File: config.mk
export PLATFORM = asap7
export DESIGN_NAME = reg_bank
export DESIGN_NICKNAME = d
export VERILOG_FILES = /design/src/rtl/proc_pkg.sv /design/src/rtl/reg_cell.sv /design/src/rtl/reg_bank.sv
export SDC_FILE = /design/constraint.sdc
export NUM_CORES = 1
export LEC_CHECK = 0
export BUFFER_PORTS_ARGS = -buffer_cell BUFx2_ASAP7_75t_R
export CORE_UTILIZATION = 40
export CORNER = WC
export CTS_BUF_LIST = BUFx4_ASAP7_75t_R BUFx8_ASAP7_75t_R
export DETAILED_ROUTE_END_ITERATION = 16
export PLACE_DENSITY = 0.64
export RECOVER_POWER = 25
export SYNTH_ARGS = -nofsm -noshare
export SYNTH_HDL_FRONTEND = slang
export SYNTH_SLANG_ARGS = --single-unit
File: constraint.sdc
# times in ps, capacitances in fF
create_clock -name clk -period 510 [get_ports clk]
set_input_delay 51 -clock clk [delete_from_list [all_inputs] [get_ports clk]]
set_output_delay 51 -clock clk [all_outputs]
set_load 1 [all_outputs]
File: src/rtl/proc_pkg.sv
// Shared processor constants: control-word bit positions, default widths,
// register indices and the register-operation encoding used by reg_bank.
package proc_pkg;

  localparam int unsigned DEF_DATA_W = 16;
  localparam int unsigned DEF_SEL_W  = 3;

  localparam int unsigned CTRL_INC    = 0;
  localparam int unsigned CTRL_RST    = 1;
  localparam int unsigned CTRL_WTR    = 2;
  localparam int unsigned CTRL_OPR_LO = 5;
  localparam int unsigned CTRL_OPR_HI = 7;

  localparam int unsigned R0 = 0;
  localparam int unsigned R1 = 1;
  localparam int unsigned R2 = 2;
  localparam int unsigned R3 = 3;
  localparam int unsigned R4 = 4;
  localparam int unsigned R5 = 5;
  localparam int unsigned R6 = 6;
  localparam int unsigned R7 = 7;

  typedef enum logic [1:0] {
    OP_NONE = 2'd0,
    OP_INC  = 2'd1,
    OP_WTR  = 2'd2,
    OP_RST  = 2'd3
  } reg_op_e;

  // Collapse the three decoded enables into one op; clear beats write beats increment.
  function automatic reg_op_e decode_op(input logic rst, input logic wtr, input logic inc);
    if (rst)      return OP_RST;
    else if (wtr) return OP_WTR;
    else if (inc) return OP_INC;
    else          return OP_NONE;
  endfunction

endpackage

File: src/rtl/reg_cell.sv
// One general-purpose register with clear/write/increment and a registered zero flag.
// REG_BANK_WRAP_EN adds wrap_c, high when this cycle's increment rolls over.
module reg_cell
  import proc_pkg::*;
#(
  parameter int unsigned DATA_W = DEF_DATA_W
) (
  input  logic              clk,
  input  logic              rst_n,
  input  reg_op_e           op,
  input  logic [DATA_W-1:0] d,
  output logic [DATA_W-1:0] q,
  output logic              zero
`ifdef REG_BANK_WRAP_EN
  ,
  output logic              wrap_c
`endif
);

  logic [DATA_W-1:0] q_nxt;

  always_comb begin
    q_nxt = q;
    unique case (op)
      OP_RST:  q_nxt = '0;
      OP_WTR:  q_nxt = d;
      OP_INC:  q_nxt = q + DATA_W'(1);
      default: q_nxt = q;
    endcase
  end

`ifdef REG_BANK_WRAP_EN
  assign wrap_c = (op == OP_INC) && (&q);
`endif

  // zero is derived from the next value so it never lags the register.
  always_ff @(posedge clk or negedge rst_n) begin
    if (!rst_n) begin
      q    <= '0;
      zero <= 1'b1;
    end else begin
      q    <= q_nxt;
      zero <= (q_nxt == '0);
    end
  end

endmodule

File: src/rtl/reg_bank.sv
// Bank of NUM_REGS registers addressed by sel, with a combinational read port.
// Define REG_BANK_WRAP_EN to get the registered increment-overflow pulse on wrap.
module reg_bank
  import proc_pkg::*;
#(
  parameter int unsigned DATA_W   = DEF_DATA_W,
  parameter int unsigned SEL_W    = DEF_SEL_W,
  parameter int unsigned NUM_REGS = 1 << SEL_W
) (
  input  logic                clk,
  input  logic                rst_n,
  input  logic                inc_en,
  input  logic                rst_en,
  input  logic                wtr_en,
  input  logic [SEL_W-1:0]    sel,
  input  logic [DATA_W-1:0]   bus_in,
  input  logic [SEL_W-1:0]    rd_sel,
  output logic [DATA_W-1:0]   bus_out,
  output logic [NUM_REGS-1:0] zero
`ifdef REG_BANK_WRAP_EN
  ,
  output logic                wrap
`endif
);

  reg_op_e           op;
  reg_op_e           cell_op [NUM_REGS];
  logic [DATA_W-1:0] regs    [NUM_REGS];
`ifdef REG_BANK_WRAP_EN
  logic [NUM_REGS-1:0] wrap_vec;
`endif

  assign op = decode_op(rst_en, wtr_en, inc_en);

  for (genvar i = 0; i < NUM_REGS; i++) begin : g_cell
    assign cell_op[i] = (sel == SEL_W'(i)) ? op : OP_NONE;

    reg_cell #(.DATA_W(DATA_W)) u_cell (
      .clk    (clk),
      .rst_n  (rst_n),
      .op     (cell_op[i]),
      .d      (bus_in),
      .q      (regs[i]),
      .zero   (zero[i])
`ifdef REG_BANK_WRAP_EN
      ,
      .wrap_c (wrap_vec[i])
`endif
    );
  end

  // Read port has no bypass: a same-cycle write shows up on the next cycle.
  assign bus_out = regs[rd_sel];

`ifdef REG_BANK_WRAP_EN
  always_ff @(posedge clk or negedge rst_n) begin
    if (!rst_n) wrap <= 1'b0;
    else        wrap <= |wrap_vec;
  end
`endif

  sel_known_a: assert property (@(posedge clk) disable iff (!rst_n)
    (inc_en || rst_en || wtr_en) |-> !$isunknown(sel))
    else $error("reg_bank: sel is unknown while an enable is asserted");

endmodule
---- Word level (Yosys, flattened, before mapping) ----
Cells that the tools add are included.
word-level totals
  latch bits .............................. 0
  RAM bits ................................ 0
  memory bits (read-only) ................. 0
  register bits after elaboration ......... 136
  memories ................................ 0
  output and inout bits ................... 24
  logic and storage cells ................. 88
  input bits .............................. 27
cells by class
  reduce and logical (&&, ||, !) cells .... 9
  bitwise logic cells ..................... 1
  $mul .................................... 0
  add/subtract/negate cells ............... 8
  eq/ne operators ......................... 31
  multiplexer cells ....................... 22
  order comparisons ....................... 1
  shifts and indexed selects .............. 0
  divide/modulo/power cells ............... 0
operators with widths
  operator                                                               count
  16-bit case mux with 3 select lines                                    8
  16-bit by 1-bit adder with 16-bit output, second input constant        8
  16-bit zero test                                                       8
  16-bit binary-select mux with 3-bit select                             1
  2-bit equality test, second input constant                             16
  16-bit 2-to-1 mux                                                      2
  2-bit 2-to-1 mux                                                       10
  2-bit by 1-bit equality test with 1-bit output, second input constant  8
  3-bit equality test, second input constant                             4
  3-bit by 2-bit equality test with 1-bit output, second input constant  2
  4-bit >= comparator, second input constant                             1
  3-bit NOT with 4-bit output                                            1
  3-bit by 1-bit equality test with 1-bit output, second input constant  1
  3-bit zero test                                                        1
  1-bit 2-to-1 mux                                                       1

---- Depth between registers and ports, before layout ----
  depth after elaboration ................. 7
  depth in mapped cells ................... 11
  mapped depth without buffers ............ 7

---- Hierarchy ----
From an unflattened synthesis, not the netlist that was laid out.
second synthesis, totals
  cell total of the unflattened synthesis .. 1517
  area total of the unflattened synthesis .. 181.740 sq um
modules (own cells, without submodules)
  module                            area an instance (sq um)  cells an instance  seq. area each (sq um)  instances
  reg_cell at g_cell[1].u_cell ...  19.916                    161                6.444                   7
  reg_bank                          22.380                    225                0.000                   1
  reg_cell at g_cell[0].u_cell      19.945                    165                6.444                   1

---- Worst setup path before layout ----
No wires, ideal clock.
  path type ............................... reg2reg
  start ................................... register g_cell[2].u_cell.q[0]
  end ..................................... register g_cell[2].u_cell.zero
  data required time ...................... 473.9 ps
  cell stages (with the launch flop) ...... 10
  buffers on the path ..................... 2
  path slack .............................. -67.8 ps
  data arrival time ....................... 541.7 ps
  period minus slack after synthesis ...... 577.8 ps
  library setup time ...................... 36.1 ps
  path through ............................ DFFASRHQNx1 -> OR4x1 -> BUFx3 -> OR3x1 -> OR4x1 -> AO21x1 -> AO221x1 -> BUFx3 -> NOR2x1 -> AND5x2
between the ends
  longest elaborated chain between the ends .. 3
RTL lines
  what                                      RTL line        text
  start: declaration                        reg_cell.sv:12  output logic [DATA_W-1:0] q,
  start signal: assignment                  reg_cell.sv:42  q <= q_nxt;
  16-bit by 1-bit adder with 16-bit output  reg_cell.sv:27  OP_INC: q_nxt = q + DATA_W'(1);
  16-bit case mux with 3 select lines       reg_cell.sv:24  unique case (op)
  net g_cell[2].u_cell.q_nxt[14]            reg_cell.sv:20  logic [DATA_W-1:0] q_nxt;
  16-bit zero test                          reg_cell.sv:43  zero <= (q_nxt == '0);
  end signal: assignment                    reg_cell.sv:43
  end: declaration                          reg_cell.sv:13  output logic zero
The timed path passes the listed nets, and every way through them passes these cells.

---- Worst setup path in the final report ----
  start ................................... register g_cell[1].u_cell.q[6]
  end ..................................... register g_cell[1].u_cell.zero
between the ends
  longest elaborated chain between the ends .. 3
RTL lines
  what                                      RTL line
  start: declaration                        reg_cell.sv:12
  start signal: assignment                  reg_cell.sv:42
  16-bit by 1-bit adder with 16-bit output  reg_cell.sv:27
  16-bit case mux with 3 select lines       reg_cell.sv:24
  net g_cell[1].u_cell.q_nxt[12]            reg_cell.sv:20
  16-bit zero test                          reg_cell.sv:43
  end signal: assignment                    reg_cell.sv:43
  end: declaration                          reg_cell.sv:13
The timed path passes the listed nets, and every way through them passes these cells.

==> metrics.md <==
| Metric | Value |
|---|---|
| Vias in the first global route | `between 10,000 and 15,000` |
| Crit path max fanout | `5` |
| Skew final | `7.90 ps` |
| Share of total power in the clock network | `26.8%` |
| Critical path data required time | `599 ps` |
| Startpoint type of the worst setup path | `register` |
| Routed vias/inst | `7.81` |
| Place WS | `-13.6 ps` |
| PortBufs | `50` |
| # H-tree levels | `4` |
| Switching part of the total | `37.8%` |
| F_max | `1930 MHz` |
| Flop pwr share | `32.6%` |
| Remaining Overflow, GRT | `0` |
| Finished Layout Cells | `1,827` |
| Drt total wl | `approximately 4700 µm` |
| Count of cell types in the netlist | `40` |
| Clock Tree Root | `BUFx4` |
| Setup CP Type | `register to register` |
| Drt pass-1 iters | `4` |
| Final setup vio count | `4` |
| Die ar. | `482 µm²` |
| Cell breakdown of the critical path | `OR4x2, OR3x1, XNOR2x1, AO222x2, OR5x1, INVx1, AND5x2` |
| Syn_area_per_cell | `0.124 µm²` |
| Slowest CP cell | `DFFASRHQNx1` |
| Max-cap violations | `0` |
| Sink Count | `around 140` |
| Peak supply drop | `1680 µV` |
| Combinational share of power | `about two fifths` |
| Clock buffer count from CTS | `17` |
| Synth Warn # | `1` |
| Core Footprint | `392 µm²` |
| First-pass GRT wire length | `6760 µm` |
| Internal power | `457 µW` |
| Die Height | `22.0 µm` |
| DR DRC count | `0` |
| Min-delay worst type | `input pin to register` |
| Crit share post-route | `102%` |
| Placed insts | `1,737` |
| GP Congestion | `approximately 0.61` |
| Max_slew headroom | `-7.14%` |
| Total global-route track usage | `11.4%` |
| Initial DRC count | `just over 500` |
| I/O pin count | `51` |
| Setup crit end kind | `register` |
| Rows | `73` |
| RSZ-0062 raised after global routing | `yes` |
| Slew @ Worst Pin | `343 ps` |
| Min Clock Period, post-route | `519 ps` |
| Starting density of the core | `40.6%` |
| Status | `complete, but fails checks` |
| Worst-skew pair later-pin latency | `123 ps` |
| Max-slew violations | `46` |
| Final setup margin | `-8.54 ps` |
| Post-DP HPWL | `3470 µm` |
| Clock-pin slew on the worst setup and hold paths | `26 ps` |
| Flops & latches, synth | `136` |
| Crit path largest cell delay | `96 ps` |
| Mapped Cells | `approximately 1,300` |
| Number of routed nets with antenna violations | `0` |
| Failing checks | `max-slew violations, negative setup slack` |
| Area delta synth->final | `20.4%` |
| Wire per inst | `2.55 µm` |
| Endpoints failing hold | `0` |
| Fin util | `49.0%` |
| Largest net degree at the start of global routing | `59` |
| TNS Setup | `-24.0 ps` |
| Tot Pwr | `approximately 740 µW` |
| Mapped Area | `159 µm²` |
| Share of cells above drive strength 1 | `34.2%` |
| Net Sw Power | `279 µW` |
| Worst path arrival time | `~610 ps` |
| DIE WIDTH | `about 22 µm` |
| CTS tree | `built` |
| Layout Nets | `1,695` |
| Sequential area share after synthesis | `32.4%` |
| Ant diodes | `0` |
| Vias | `between 10,000 and 15,000` |
| Leakage power | `2040 nW` |
| CTS Buffer Depth | `2` |
| Pwr Density | `3850 nW/µm²` |
-- registers in the layout (all words and copies together) (netlist names) --
signal	cells
g_cell.u_cell.q	128
g_cell.u_cell.zero	8
-- power by group through the flow --
stage | Sequential [mW] | Clock [mW] | Combinational, mW
4_1_cts | 0.240 | 0.201 | 0.282
3_3_place_gp | 0.243 | 0 | 0.275
5_1_grt | 0.243 | 0.210 | 0.311
3_5_place_dp | 0.243 | 0 | 0.277
2_1_floorplan | 0.255 | 0 | 0.192
6_report | 0.241 | 0.198 | 0.299
-- worst max-delay path, delay by kind of cell (launching register included) --
family | cells | cell delay [ps]
xor+xnor | 1 | 37
flops | 1 | 96
compound gates | 1 | 65
buf+inv | 1 | 20
simple gates | 4 | 267
-- synth_stat cells (all sizes together) --
cell type	instances	area share [%]
OR4	47	3.0
OAI21	32	2.3
NOR3	16	1.7
AOI211	4	0.44
AO21	108	5.9
XNOR2	14	1.4
OR2	29	1.6
NAND2	84	4.6
AND5	21	1.9
AOI22	6	0.55
NAND3	4	0.40
OA31	2	0.27
NOR2	65	3.6
OA21	35	2.2
XOR2	1	0.10
AOI221	18	2.3
AO222	10	1.1
OA211	60	4.4
DFFASRHQN	136	32
OR5	11	0.81
AO32	35	2.6
AO221	23	2.1
OR3	71	3.9
AND4	29	1.9
TIEHI	1	0.027
AO211	1	0.15
AO22	13	1.1
AND3	28	1.5
AOI21	40	2.9
INV	192	5.3
BUF	130	6.3
AND2	22	1.2
-- layout make-up --
cell class	count	area (µm²)
Multi-Input combinational cell	829	89.3
Clock inverter	14	0.991
Timing Repair Buffer	356	28.1
Inverter	192	8.50
Sequential cell	136	51.6
Fill cell	2082	200
Clock buffer	18	3.08
Tie cell	136	5.95
Tap cell	146	4.26
-- repair_timing --
action                                  CTS  global route
endpoints found under the setup margin   13            23
hold buffers                             12             1
hold endpoints to repair                 57             1
setup buffers                             9            39
pin swaps                                25            26
-- stage by stage --
step	hold slack (ps)	instance area (µm²)
after global routing	1.45	192
after floorplan	8.16	165
after detailed placement	68.9	183
after CTS	0.0760	189
after global placement	68.9	183
final	7.30	192
-- cells by family after synthesis --
group | count (synthesis) | synth area share (%)
other cells | 1 | 0.0275
buf+inv | 322 | 11.6
simple gates | 427 | 26.1
flops | 136 | 32.4
compound gates | 387 | 28.4
xor+xnor | 15 | 1.54
-- worst paths after layout --
kind                                                 start  cells after the start  slack [ps]                               end
setup / recovery           g_cell[1].u_cell.q[6]$_DFF_PN0_                      7          -9   g_cell[1].u_cell.zero$_DFF_PN1_
hold / removal                                  bus_in[10]                      3           7  g_cell[3].u_cell.q[10]$_DFF_PN0_
setup reg to reg           g_cell[1].u_cell.q[6]$_DFF_PN0_                      7          -9   g_cell[1].u_cell.zero$_DFF_PN1_
hold reg to reg            g_cell[4].u_cell.q[3]$_DFF_PN0_                      2         111   g_cell[4].u_cell.q[3]$_DFF_PN0_
max in group asynchronous                            rst_n                      4         251   g_cell[3].u_cell.zero$_DFF_PN1_
min in group asynchronous                            rst_n                      4          40   g_cell[0].u_cell.q[2]$_DFF_PN0_
-- per-layer routing --
metal  GRT usage, %  vias up  share of wire, %  wire length [µm]
M1                -     5191                 -                 -
M2             28.9     7881                36              1700
M3             22.3     1118                48              2230
M4             2.33       80                13               622
M5             2.22        4               2.1               100
M6                0        0             0.086                 4
M7                0        -                 0                 0
-- cell usage in the layout, fill, tap and decap left out, drive strengths merged, types with 23 or more instances in the layout --
master | synthesis | layout
AND3 | 28 | 28
AND4 | 29 | 29
AO21 | 108 | 108
AO221 | 23 | 23
AO32 | 35 | 35
AOI21 | 40 | 40
BUF | 130 | 374
DFFASRHQN | 136 | 136
INV | 192 | 206
NAND2 | 84 | 84
NOR2 | 65 | 65
OA21 | 35 | 35
OA211 | 60 | 60
OAI21 | 32 | 32
OR2 | 29 | 29
OR3 | 71 | 71
OR4 | 47 | 47
TIEHI | 1 | 136
No activity file was read; power rests on OpenSTA's default activity.
